[src/rtl/fft_pkg.sv]
// rtl/fft_pkg.sv - shared defaults, FSM states and bit-reverse helper for the FFT reorder buffer
package fft_pkg;

    localparam int FFT_WIDTH   = 8;
    localparam int FFT_DECIMAL = 4;
    localparam int FFT_LOG2N   = 3;

    typedef enum logic {
        ST_LOAD  = 1'b0,
        ST_DRAIN = 1'b1
    } state_t;

    // Mirrors the low log2n bits of k; bits above log2n come back zero.
    function automatic logic [31:0] bitrev(input logic [31:0] k, input int log2n);
        logic [31:0] r;
        r = '0;
        for (int i = 0; i < log2n; i++) begin
            r[log2n-1-i] = k[i];
        end
        return r;
    endfunction

endpackage

[src/rtl/fft_bitrev_bank.sv]
// rtl/fft_bitrev_bank.sv - N-entry {re,im} register array, one write port, one asynchronous read port
module fft_bitrev_bank #(
    parameter int WIDTH = 8,
    parameter int LOG2N = 3
) (
    input  logic               clk,
    input  logic               we,
    input  logic [LOG2N-1:0]   waddr,
    input  logic [2*WIDTH-1:0] wdata,
    input  logic [LOG2N-1:0]   raddr,
    output logic [2*WIDTH-1:0] rdata
);

    localparam int N = 2**LOG2N;

    logic [2*WIDTH-1:0] mem_q [N];
    logic [2*WIDTH-1:0] mem_d [N];

    always_comb begin
        mem_d = mem_q;
        if (we) begin
            mem_d[waddr] = wdata;
        end
    end

    // Contents are never cleared; the owner only exposes them once a frame is complete.
    always_ff @(posedge clk) begin
        mem_q <= mem_d;
    end

    assign rdata = mem_q[raddr];

endmodule

[src/rtl/fft_bitrev_buffer.sv]
// rtl/fft_bitrev_buffer.sv - natural-order in, bit-reversed-order out frame buffer; FFT_BITREV_PINGPONG_EN selects two banks
module fft_bitrev_buffer
    import fft_pkg::*;
#(
    parameter int WIDTH   = FFT_WIDTH,
    parameter int DECIMAL = FFT_DECIMAL,
    parameter int LOG2N   = FFT_LOG2N
) (
    input  logic             clk,
    input  logic             rst,
    input  logic             in_valid,
    output logic             in_ready,
    input  logic [WIDTH-1:0] in_re,
    input  logic [WIDTH-1:0] in_im,
    output logic             out_valid,
    input  logic             out_ready,
    output logic [WIDTH-1:0] out_re,
    output logic [WIDTH-1:0] out_im,
    output logic [LOG2N-1:0] out_idx,
    output logic             out_last
);

    localparam logic [LOG2N-1:0] CNT_LAST = '1;
    localparam logic [LOG2N-1:0] CNT_ONE  = LOG2N'(1);

    if (DECIMAL < 0 || DECIMAL >= WIDTH) begin : g_bad_format
        $error("fft_bitrev_buffer: DECIMAL must lie in [0, WIDTH)");
    end

    logic [LOG2N-1:0]   wr_cnt_q, wr_cnt_d;
    logic [LOG2N-1:0]   rd_cnt_q, rd_cnt_d;
    logic [LOG2N-1:0]   rd_addr;
    logic [2*WIDTH-1:0] wr_word, rd_word;
    logic               in_fire;

    assign wr_word = {in_re, in_im};
    assign in_fire = in_valid & in_ready;
    assign rd_addr = LOG2N'(bitrev(32'(rd_cnt_q), LOG2N));

`ifdef FFT_BITREV_PINGPONG_EN
    logic                wr_bank_q, wr_bank_d;
    logic                rd_bank_q, rd_bank_d;
    logic [1:0]          full_q, full_d;
    logic [2*WIDTH-1:0]  bank_rdata [2];

    // Both sides alternate banks strictly, so frames leave in the order they arrived.
    always_comb begin
        wr_cnt_d  = wr_cnt_q;
        rd_cnt_d  = rd_cnt_q;
        wr_bank_d = wr_bank_q;
        rd_bank_d = rd_bank_q;
        full_d    = full_q;
        in_ready  = ~full_q[wr_bank_q];
        out_valid = full_q[rd_bank_q];
        if (in_valid && !full_q[wr_bank_q]) begin
            wr_cnt_d = wr_cnt_q + CNT_ONE;
            if (wr_cnt_q == CNT_LAST) begin
                full_d[wr_bank_q] = 1'b1;
                wr_bank_d         = ~wr_bank_q;
            end
        end
        if (full_q[rd_bank_q] && out_ready) begin
            rd_cnt_d = rd_cnt_q + CNT_ONE;
            if (rd_cnt_q == CNT_LAST) begin
                full_d[rd_bank_q] = 1'b0;
                rd_bank_d         = ~rd_bank_q;
            end
        end
    end

    always_ff @(posedge clk) begin
        if (rst) begin
            wr_cnt_q  <= '0;
            rd_cnt_q  <= '0;
            wr_bank_q <= 1'b0;
            rd_bank_q <= 1'b0;
            full_q    <= '0;
        end else begin
            wr_cnt_q  <= wr_cnt_d;
            rd_cnt_q  <= rd_cnt_d;
            wr_bank_q <= wr_bank_d;
            rd_bank_q <= rd_bank_d;
            full_q    <= full_d;
        end
    end

    for (genvar b = 0; b < 2; b++) begin : g_bank
        fft_bitrev_bank #(
            .WIDTH (WIDTH),
            .LOG2N (LOG2N)
        ) u_bank (
            .clk   (clk),
            .we    (in_fire && (wr_bank_q == 1'(b))),
            .waddr (wr_cnt_q),
            .wdata (wr_word),
            .raddr (rd_addr),
            .rdata (bank_rdata[b])
        );
    end

    assign rd_word = bank_rdata[rd_bank_q];
`else
    state_t state_q, state_d;

    always_comb begin
        state_d   = state_q;
        wr_cnt_d  = wr_cnt_q;
        rd_cnt_d  = rd_cnt_q;
        in_ready  = 1'b0;
        out_valid = 1'b0;
        case (state_q)
            ST_LOAD: begin
                in_ready = 1'b1;
                if (in_valid) begin
                    wr_cnt_d = wr_cnt_q + CNT_ONE;
                    if (wr_cnt_q == CNT_LAST) begin
                        state_d = ST_DRAIN;
                    end
                end
            end
            ST_DRAIN: begin
                out_valid = 1'b1;
                if (out_ready) begin
                    rd_cnt_d = rd_cnt_q + CNT_ONE;
                    if (rd_cnt_q == CNT_LAST) begin
                        state_d = ST_LOAD;
                    end
                end
            end
            default: state_d = ST_LOAD;
        endcase
    end

    always_ff @(posedge clk) begin
        if (rst) begin
            state_q  <= ST_LOAD;
            wr_cnt_q <= '0;
            rd_cnt_q <= '0;
        end else begin
            state_q  <= state_d;
            wr_cnt_q <= wr_cnt_d;
            rd_cnt_q <= rd_cnt_d;
        end
    end

    fft_bitrev_bank #(
        .WIDTH (WIDTH),
        .LOG2N (LOG2N)
    ) u_bank (
        .clk   (clk),
        .we    (in_fire),
        .waddr (wr_cnt_q),
        .wdata (wr_word),
        .raddr (rd_addr),
        .rdata (rd_word)
    );
`endif

    // Stale memory is masked so nothing leaks out while no frame is presented.
    assign out_re   = out_valid ? rd_word[2*WIDTH-1:WIDTH] : '0;
    assign out_im   = out_valid ? rd_word[WIDTH-1:0]       : '0;
    assign out_idx  = out_valid ? rd_addr                  : '0;
    assign out_last = out_valid && (rd_cnt_q == CNT_LAST);

endmodule

[config.mk]
export PLATFORM = asap7
export DESIGN_NAME = fft_bitrev_buffer
export DESIGN_NICKNAME = d
export VERILOG_FILES = /design/src/rtl/fft_pkg.sv /design/src/rtl/fft_bitrev_bank.sv /design/src/rtl/fft_bitrev_buffer.sv
export SDC_FILE = /design/constraint.sdc
export NUM_CORES = 1
export LEC_CHECK = 0
export BUFFER_PORTS_ARGS = -buffer_cell BUFx2_ASAP7_75t_R
export CORE_ASPECT_RATIO = 0.8
export CORE_UTILIZATION = 45
export CORNER = BC
export CTS_CLUSTER_SIZE = 12
export DETAILED_ROUTE_END_ITERATION = 16
export PLACE_DENSITY_LB_ADDON = 0.12
export SYNTH_ARGS = -nofsm -noshare
export SYNTH_HDL_FRONTEND = slang
export SYNTH_SLANG_ARGS = --single-unit
[constraint.sdc]
# times in ps, capacitances in fF
create_clock -name clk -period 385 [get_ports clk]
set_input_delay 77 -clock clk [delete_from_list [all_inputs] [get_ports clk]]
set_output_delay 77 -clock clk [all_outputs]
set_load 2 [all_outputs]
==> flow_metrics.env, run 1 <==
export IMPL_status="completed"
export IMPL_syn2layout_area_growth_pct=8.52
export IMPL_ir_drop_mv=6.07
export IMPL_synth_seq_cells=135
export IMPL_crit_fanout=19
export IMPL_final_util=0.500
export IMPL_slew_violations=0
export IMPL_p_sw_frac=0.241
export IMPL_postRouteAntennaNets=0
export IMPL_cap_violations=0
export IMPL_synth_cell_types=25
export IMPL_gp_congestion=0.542
export IMPL_worst_pin_slew_ps=149
export IMPL_cts_repair_resize_count=0
export IMPL_r2r_end="u_bank.mem_q[56]"
export IMPL_pwr_share_comb=0.147
export IMPL_r2r_slack_ps=110
export IMPL_placedInstanceArea_sq_um=91.9
export IMPL_cts_buffer_depth=2
export IMPL_syn_inst=664
export IMPL_grt_usage=0.0861
export IMPL_ios=42
export IMPL_final_fill_count=991
export IMPL_p_clk_frac=0.387
export IMPL_intPower_mw=1.32
export IMPL_drt_iter0_drc=161
export IMPL_grt_pass1_vias=5385
export IMPL_finClkSkew_ps=4.70
export IMPL_drive_gt1_frac=0.335
export IMPL_finalCritPeriodShare=0.964
export IMPL_seq_area_frac_synth=0.435
export IMPL_setup_viol=0
export IMPL_hold_path_depth=2
export IMPL_yosys_top_cells_area="DFFHQNx1, NAND2x1, OA21x2"
export IMPL_finalSetupTns_ps=0
export IMPL_cp_startpoint="rd_cnt_q[1]"
export IMPL_first_pass_iters=4
export IMPL_p_total_mw=1.74
export IMPL_p_sw_mw=0.420
export IMPL_nets=705
export IMPL_io_buffers=41
export IMPL_worstSetupEndpointType="output port"
export IMPL_rr_worst_depth=7
export IMPL_hpwl_microns=1140
export IMPL_synthesis_area_sq_um=90.5
export IMPL_hold_violations=0
export IMPL_hold_buffers=0
export IMPL_syn_avg_cell_area_sq_um=0.136
export IMPL_design_area_sq_um=98.2
export IMPL_yosys_warnings=1
export IMPL_power_density_mw_per_mm2=17700
export IMPL_required_ps=308
export IMPL_grt_pass1_wl_microns=2840
export IMPL_critPathArrivalTime_ps=294
export IMPL_rsz0062_at_grt="false"
export IMPL_period_minus_slack_ps=371
export IMPL_crit_end="out_im[4]"
export IMPL_path_clk_slew_ps=13
export IMPL_synth_top_flop_cell="DFFHQNx1"
export IMPL_clock_sinks=135
export IMPL_cts_tree="done"
export IMPL_fmax_mhz=2690
export IMPL_yosysTopAreaCellShare=0.435
export IMPL_async_reset_ff_frac=0
export IMPL_rows=46
export IMPL_grt_max_degree=36
export IMPL_synth_top_area_cell="DFFHQNx1"
export IMPL_post_cts_setup_buffer_count=0
export IMPL_cts_root_buf="BUFx4"
export IMPL_drt_wl_total_microns=1800
export IMPL_r2r_start="state_q"
export IMPL_dieArea_sq_um=262
export IMPL_core_area_sq_um=197
export IMPL_die_x_microns=17.9
export IMPL_leakage_nw=66.2
export IMPL_overflow=0
export IMPL_hold_path_class="input port to flip-flop"
export IMPL_wl_per_cell_microns=2.27
export IMPL_fp_dieH_microns=14.7
export IMPL_synth_nets=684
export IMPL_path_class="flip-flop to output port"
export IMPL_initial_core_util=0.461
export IMPL_clock_latency_ps=63
export IMPL_vias=5808
export IMPL_relSlewSlack=0.534
export IMPL_num_antenna_cells=0
export IMPL_drc=0
export IMPL_vias_per_cell=7.35
export IMPL_crit_path_start_kind="flip-flop"
export IMPL_p_seq_frac=0.466
export IMPL_cts_buffers=17
export IMPL_htreeDepth=4
[routing by layer]
layer  global-route usage  up-vias  wire (microns)
M6                      0        0               0
M1                      -     2285               -
M3                  0.162      286             829
M5                 0.0171        0              30
M2                  0.211     3199             804
M7                      0        -               0
M4                 0.0294       38             131
[placed cells by master, fill, tap and decap left out, types with 2 or more instances in the layout]
cell type,n
OR4x1,3
NOR2x1,53
AO21x1,49
BUFx24,3
BUFx3,12
INVx2,2
BUFx12,5
XNOR2x2,3
AND5x2,3
NAND2x1,210
INVx1,6
DFFHQNx1,135
AND3x1,5
OA21x2,97
AO33x2,32
BUFx10,16
AND2x2,7
BUFx2,42
INVx3,7
[power groups by stage]
stage               sequential, mW  combinational, mW  clock [mW]
floorplan                    0.818              0.233           0
global route                 0.817              0.268       0.697
global placement             0.826              0.251           0
finish                       0.811              0.255       0.673
detailed placement           0.827              0.253           0
CTS                          0.811              0.254       0.679
[synthesized netlist by cell type (all sizes together), types with 3 or more instances]
library cell,number
AO21,49
NAND2,211
OA21,97
NOR2,53
AO33,32
AND5,3
OR4,4
DFFHQN,135
AND3,5
BUF,51
AND2,7
INV,10
XNOR2,3
[cell type report]
type,instances,area (sq um),area share
Multi-Input combinational cell,468,45.2,0.461
Sequential cell,135,39.4,0.401
Clock buffer,26,5.92,0.0603
Timing Repair Buffer,53,4.04,0.0411
Tap cell,92,2.68,0.0273
Inverter,10,0.525,0.00534
Clock inverter,6,0.467,0.00475
[cells by family (layout without fill, tap and decap cells)]
kind of cell,Yosys count,in the layout,synth area share
AO/OA/AOI/OAI,179,179,0.210
buffers and inverters,61,95,0.0654
XOR/XNOR,3,3,0.00531
flip-flops,135,135,0.435
AND/OR/NAND/NOR,286,286,0.285
[worst max-delay path, stage by stage, from the launching register on]
cell and delay [ps]:
DFFHQNx1 63, BUFx3 30, NOR2x1 49, AO33x2 53, OA21x2 18, BUFx2 15
[worst min-delay path by stage]
stage,slack [ps],to,start
6_report,22,state_q,rst
3_5_place_dp,45,u_bank.mem_q[48],u_bank.mem_q[48]
4_1_cts,22,state_q,rst
3_3_place_gp,45,u_bank.mem_q[52],u_bank.mem_q[52]
5_1_grt,19,state_q,rst
2_1_floorplan,44,u_bank.mem_q[43],u_bank.mem_q[43]
[registers in the layout, summed over array words and instances, names as in the netlist]
signal / count
rd_cnt_q: 3
state_q: 1
u_bank.mem_q: 128
wr_cnt_q: 3
[stage by stage]
stage / instances / hold WS [ps] / setup slack (ps)
2_1_floorplan: 664 / 44.1 / 155
3_3_place_gp: 758 / 45.3 / 81.1
5_1_grt: 790 / 19.1 / 0.518
4_1_cts: 790 / 21.8 / 11.8
3_5_place_dp: 758 / 45.2 / 78.9
6_report: 790 / 22.1 / 13.9
Note: power is estimated with default switching activity, not from simulation.
==> run 2, diff against run 1 <==
Settings changed: GPL_TIMING_DRIVEN from default to 0.
Clock period 385 ps to 320 ps, I/O delays scaled along.
==> flow_metrics.env, run 2 (synthesis gave the netlist of run 1 again) <==
export IMPL_finalSetupTns_ps=0
export IMPL_leakage_nw=72.6
export IMPL_crit_path_start_kind="flip-flop"
export IMPL_dieArea_sq_um=262
export IMPL_whs_ps=9.25
export IMPL_reg_top3="u_bank.mem_q (128), rd_cnt_q (3), wr_cnt_q (3)"
export IMPL_initial_core_util=0.461
export IMPL_wl_per_cell_microns=2.54
export IMPL_worstSetupEndpointType="output port"
export IMPL_fp_dieH_microns=14.7
export IMPL_fin_cells=829
export IMPL_ir_drop_mv=9.03
export IMPL_hold_buffers=0
export IMPL_cts_root_buf="BUFx4"
export IMPL_period_minus_slack_ps=312
export IMPL_drc=0
export IMPL_cap_violations=0
export IMPL_crit_fanout=10
export IMPL_ios=42
export IMPL_drive_gt1_frac=0.373
export IMPL_cts_buffers=17
export IMPL_overflow=0
export IMPL_p_seq_frac=0.486
export IMPL_postRouteAntennaNets=0
export IMPL_path_class="flip-flop to output port"
export IMPL_intPower_mw=1.49
export IMPL_nets=745
export IMPL_num_antenna_cells=0
export IMPL_hold_violations=0
export IMPL_final_util=0.519
export IMPL_hold_path_class="input port to flip-flop"
export IMPL_grt_pass1_wl_microns=3080
export IMPL_hpwl_microns=1450
export IMPL_vias=6334
export IMPL_p_total_mw=2.00
export IMPL_clock_sinks=135
export IMPL_finalWorstSetupSlack_ps=7.56
export IMPL_grt_pass1_vias=5619
export IMPL_largest_register_ffs=128
export IMPL_preCtsSetupSlack_ps=62.7
export IMPL_fmax_mhz=3200
export IMPL_vias_per_cell=7.64
export IMPL_io_buffers=40
export IMPL_first_pass_iters=3
export IMPL_setup_viol=0
export IMPL_p_sw_mw=0.513
export IMPL_pwr_share_comb=0.158
export IMPL_grt_usage=0.0974
export IMPL_post_place_cells=796
export IMPL_status="completed"
export IMPL_path_clk_slew_ps=12
export IMPL_placedInstanceArea_sq_um=96.1
export IMPL_htreeDepth=4
export IMPL_syn2layout_area_growth_pct=12.6
export IMPL_relSlewSlack=0.845
export IMPL_cts_tree="done"
export IMPL_cts_buffer_depth=2
export IMPL_design_area_sq_um=102
export IMPL_worst_pin_slew_ps=49.7
export IMPL_p_clk_frac=0.356
export IMPL_drt_iter0_drc=121
export IMPL_critPathArrivalTime_ps=248
export IMPL_die_x_microns=17.9
export IMPL_clock_latency_ps=62
export IMPL_required_ps=256
export IMPL_regMostFlops="u_bank.mem_q"
export IMPL_grt_max_degree=17
export IMPL_slew_violations=0
export IMPL_core_area_sq_um=197
export IMPL_layout_commonest_cell="NAND2x1"
export IMPL_finalCritPeriodShare=0.976
export IMPL_rows=46
export IMPL_drt_wl_total_microns=2100
export IMPL_p_sw_frac=0.256
export IMPL_final_fill_count=990
export IMPL_finClkSkew_ps=3.76
export IMPL_power_density_mw_per_mm2=19700
export IMPL_gp_congestion=0.544
export IMPL_layout_common_cells="NAND2x1, DFFHQNx1, OA21x2"
[run 2: changes by cell type in the layout (fill, tap and decap cells not counted), sizes merged]
cell	previous run	this run
INV	16	18
BUF	79	116
[run 2: metal layers]
metal | up-vias | track usage | routed length [microns]
M7 | - | 0 | 0
M6 | 0 | 0 | 0
M5 | 0 | 0.0217 | 37
M4 | 43 | 0.0249 | 155
M3 | 350 | 0.191 | 990
M2 | 3577 | 0.236 | 921
M1 | 2364 | - | -
[run 2: worst max-delay path: stages, from the launching register on]
cell and delay (ps):
DFFHQNx2 52, INVx1 11, AND2x2 24, BUFx2 27, AO33x2 33, OA21x2 18
BUFx2 15
[run 2: what timing repair did]
item	CTS	global route
gates cloned	0	0
resized for setup	1	2
setup endpoints to repair	8	10
pin swaps	0	0
setup buffers	0	2
[run 2: layout make-up]
| class | count | area, sq um | area share |
|---|---|---|---|
| buffer | 51 | 5.39 | 0.0529 |
| multi-input combinational | 468 | 45.4 | 0.445 |
| sequential | 135 | 39.4 | 0.386 |
| clock buffer | 23 | 4.83 | 0.0473 |
| clock inverter | 8 | 0.671 | 0.00658 |
| tap | 92 | 2.68 | 0.0263 |
| inverter | 10 | 0.525 | 0.00515 |
| timing repair buffer | 42 | 3.09 | 0.0303 |
[run 2: worst paths after layout]
check / to / cells after the start / startpoint / slack [ps]
worst min register to register: u_bank.mem_q[68] / 2 / u_bank.mem_q[68] / 46
worst max register to register: u_bank.mem_q[5] / 7 / state_q / 138
worst max-delay path: out_im[0] / 6 / rd_cnt_q[0] / 8
worst min-delay path: state_q / 2 / rst / 9
[run 2: power groups by stage]
stage	Clock (mW)	Combinational (mW)	Sequential, mW
after floorplan	0	0.280	0.984
final	0.714	0.317	0.974
after CTS	0.715	0.316	0.975
after global routing	0.735	0.332	0.980
after global placement	0	0.309	0.992
after detailed placement	0	0.315	0.994
==> run 3, diff against run 2 <==
Settings changed: CTS_CLUSTER_SIZE 12 to 28, REMOVE_ABC_BUFFERS from default to 1.
==> flow_metrics.env, run 3 (synthesis gave the netlist of run 1 again) <==
export IMPL_finalSetupTns_ps=0
export IMPL_hold_path_class="input port to flip-flop"
export IMPL_largest_register_ffs=128
export IMPL_status="completed"
export IMPL_grt_pass1_vias=5332
export IMPL_ir_drop_mv=6.28
export IMPL_io_buffers=41
export IMPL_rsz0062_at_grt="false"
export IMPL_finClkSkew_ps=3.73
export IMPL_ios=42
export IMPL_setup_viol=0
export IMPL_cts_buffers=17
export IMPL_preCtsSetupSlack_ps=-42.4
export IMPL_vias=5890
export IMPL_nets=715
export IMPL_grt_pass1_wl_microns=2750
export IMPL_drive_gt1_frac=0.353
export IMPL_worst_pin_slew_ps=247
export IMPL_gp_congestion=0.522
export IMPL_drt_iter0_drc=124
export IMPL_htreeDepth=4
export IMPL_fp_dieH_microns=14.7
export IMPL_overflow=0
export IMPL_initial_core_util=0.461
export IMPL_path_class="flip-flop to output port"
export IMPL_finalWorstSetupSlack_ps=7.74
export IMPL_hpwl_microns=1010
export IMPL_reg_top3="u_bank.mem_q (128), rd_cnt_q (3), wr_cnt_q (3)"
export IMPL_rows=46
export IMPL_leakage_nw=68.8
export IMPL_final_util=0.506
export IMPL_worstSetupEndpointType="output port"
export IMPL_crit_path_start_kind="flip-flop"
export IMPL_num_antenna_cells=0
export IMPL_regMostFlops="u_bank.mem_q"
export IMPL_die_x_microns=17.9
export IMPL_slew_violations=0
export IMPL_clock_sinks=135
export IMPL_relSlewSlack=0.230
export IMPL_required_ps=256
export IMPL_cts_buffer_depth=2
export IMPL_clock_latency_ps=62
export IMPL_grt_max_degree=35
export IMPL_postRouteAntennaNets=0
export IMPL_drc=0
export IMPL_cts_root_buf="BUFx4"
export IMPL_fmax_mhz=3200
export IMPL_hold_buffers=0
export IMPL_path_clk_slew_ps=11
export IMPL_grt_usage=0.0853
export IMPL_first_pass_iters=4
export IMPL_critPathArrivalTime_ps=248
export IMPL_drt_wl_total_microns=1820
export IMPL_wl_per_cell_microns=2.28
export IMPL_dieArea_sq_um=262
export IMPL_finalCritPeriodShare=0.976
export IMPL_cts_tree="done"
export IMPL_syn2layout_area_growth_pct=9.78
export IMPL_hold_violations=0
export IMPL_layout_common_cells="NAND2x1, DFFHQNx1, OA21x2"
export IMPL_p_total_mw=1.93
export IMPL_cap_violations=0
export IMPL_power_density_mw_per_mm2=19400
export IMPL_core_area_sq_um=197
export IMPL_crit_fanout=16
export IMPL_layout_commonest_cell="NAND2x1"
export IMPL_vias_per_cell=7.38
export IMPL_period_minus_slack_ps=312
run 3: cell types whose count changed in the layout (fill, tap and decap cells not counted), moves of 3 or more:
cell    change
BUFx4f      -3
INVx3       -5
BUFx3       -7
BUFx2      -11
BUFx6f      -6
run 3: worst max-delay path, cell delays in order, from the launching register on:
cell,delay (ps)
DFFHQNx2,47
BUFx12f,17
BUFx12f,15
CKINVDCx16,12
BUFx3,17
NAND2x1,6
AO33x2,30
OA21x2,17
BUFx2,15
run 3: final timing paths:
path                          from               end  slack (ps)  depth (start not counted)
setup / recovery       rd_cnt_q[2]         out_im[1]           8                          8
hold / removal                 rst           state_q          10                          2
setup reg to reg           state_q  u_bank.mem_q[32]          39                          4
hold reg to reg   u_bank.mem_q[65]  u_bank.mem_q[65]          46                          2
run 3: stage by stage:
step	hold WS (ps)	instance area (sq um)	std cells
2_1_floorplan	44.4	85.1	613
3_3_place_gp	45.2	90.8	746
3_5_place_dp	45.3	91.8	750
4_1_cts	8.74	97.9	785
5_1_grt	7.19	99.4	798
6_report	9.79	99.4	798
run 3: where the power goes:
| part | internal [mW] | total [mW] | switching (mW) |
|---|---|---|---|
| Sequential | 0.862 | 0.976 | 0.114 |
| Clock | 0.405 | 0.649 | 0.244 |
| Combinational | 0.189 | 0.304 | 0.115 |
| Total | 1.46 | 1.93 | 0.473 |
run 3: routing by layer:
layer / GRT usage / share of wire / wire [microns] / vias to the layer above
M7: 0 / 0 / 0 / -
M6: 0 / 0 / 0 / 0
M5: 0.0206 / 0.018 / 33 / 0
M4: 0.0276 / 0.076 / 139 / 30
M3: 0.157 / 0.45 / 810 / 319
M2: 0.212 / 0.46 / 833 / 3237
M1: - / - / - / 2304
run 3: layout make-up:
cell class | instances | area, sq um
timing repair inverter | 1 | 0.117
sequential | 135 | 39.4
clock inverter | 1 | 0.0729
tap | 92 | 2.68
fill | 951 | 97.1
multi-input combinational | 469 | 45.6
clock buffer | 29 | 4.86
timing repair buffer | 61 | 5.67
inverter | 10 | 0.933
run 3: repair_timing:
item / in CTS / in global routing
cloned: 2 / 0
pin swaps: 1 / 1
setup buffers: 3 / 13
setup endpoints to repair: 16 / 44
resized for setup: 20 / 6
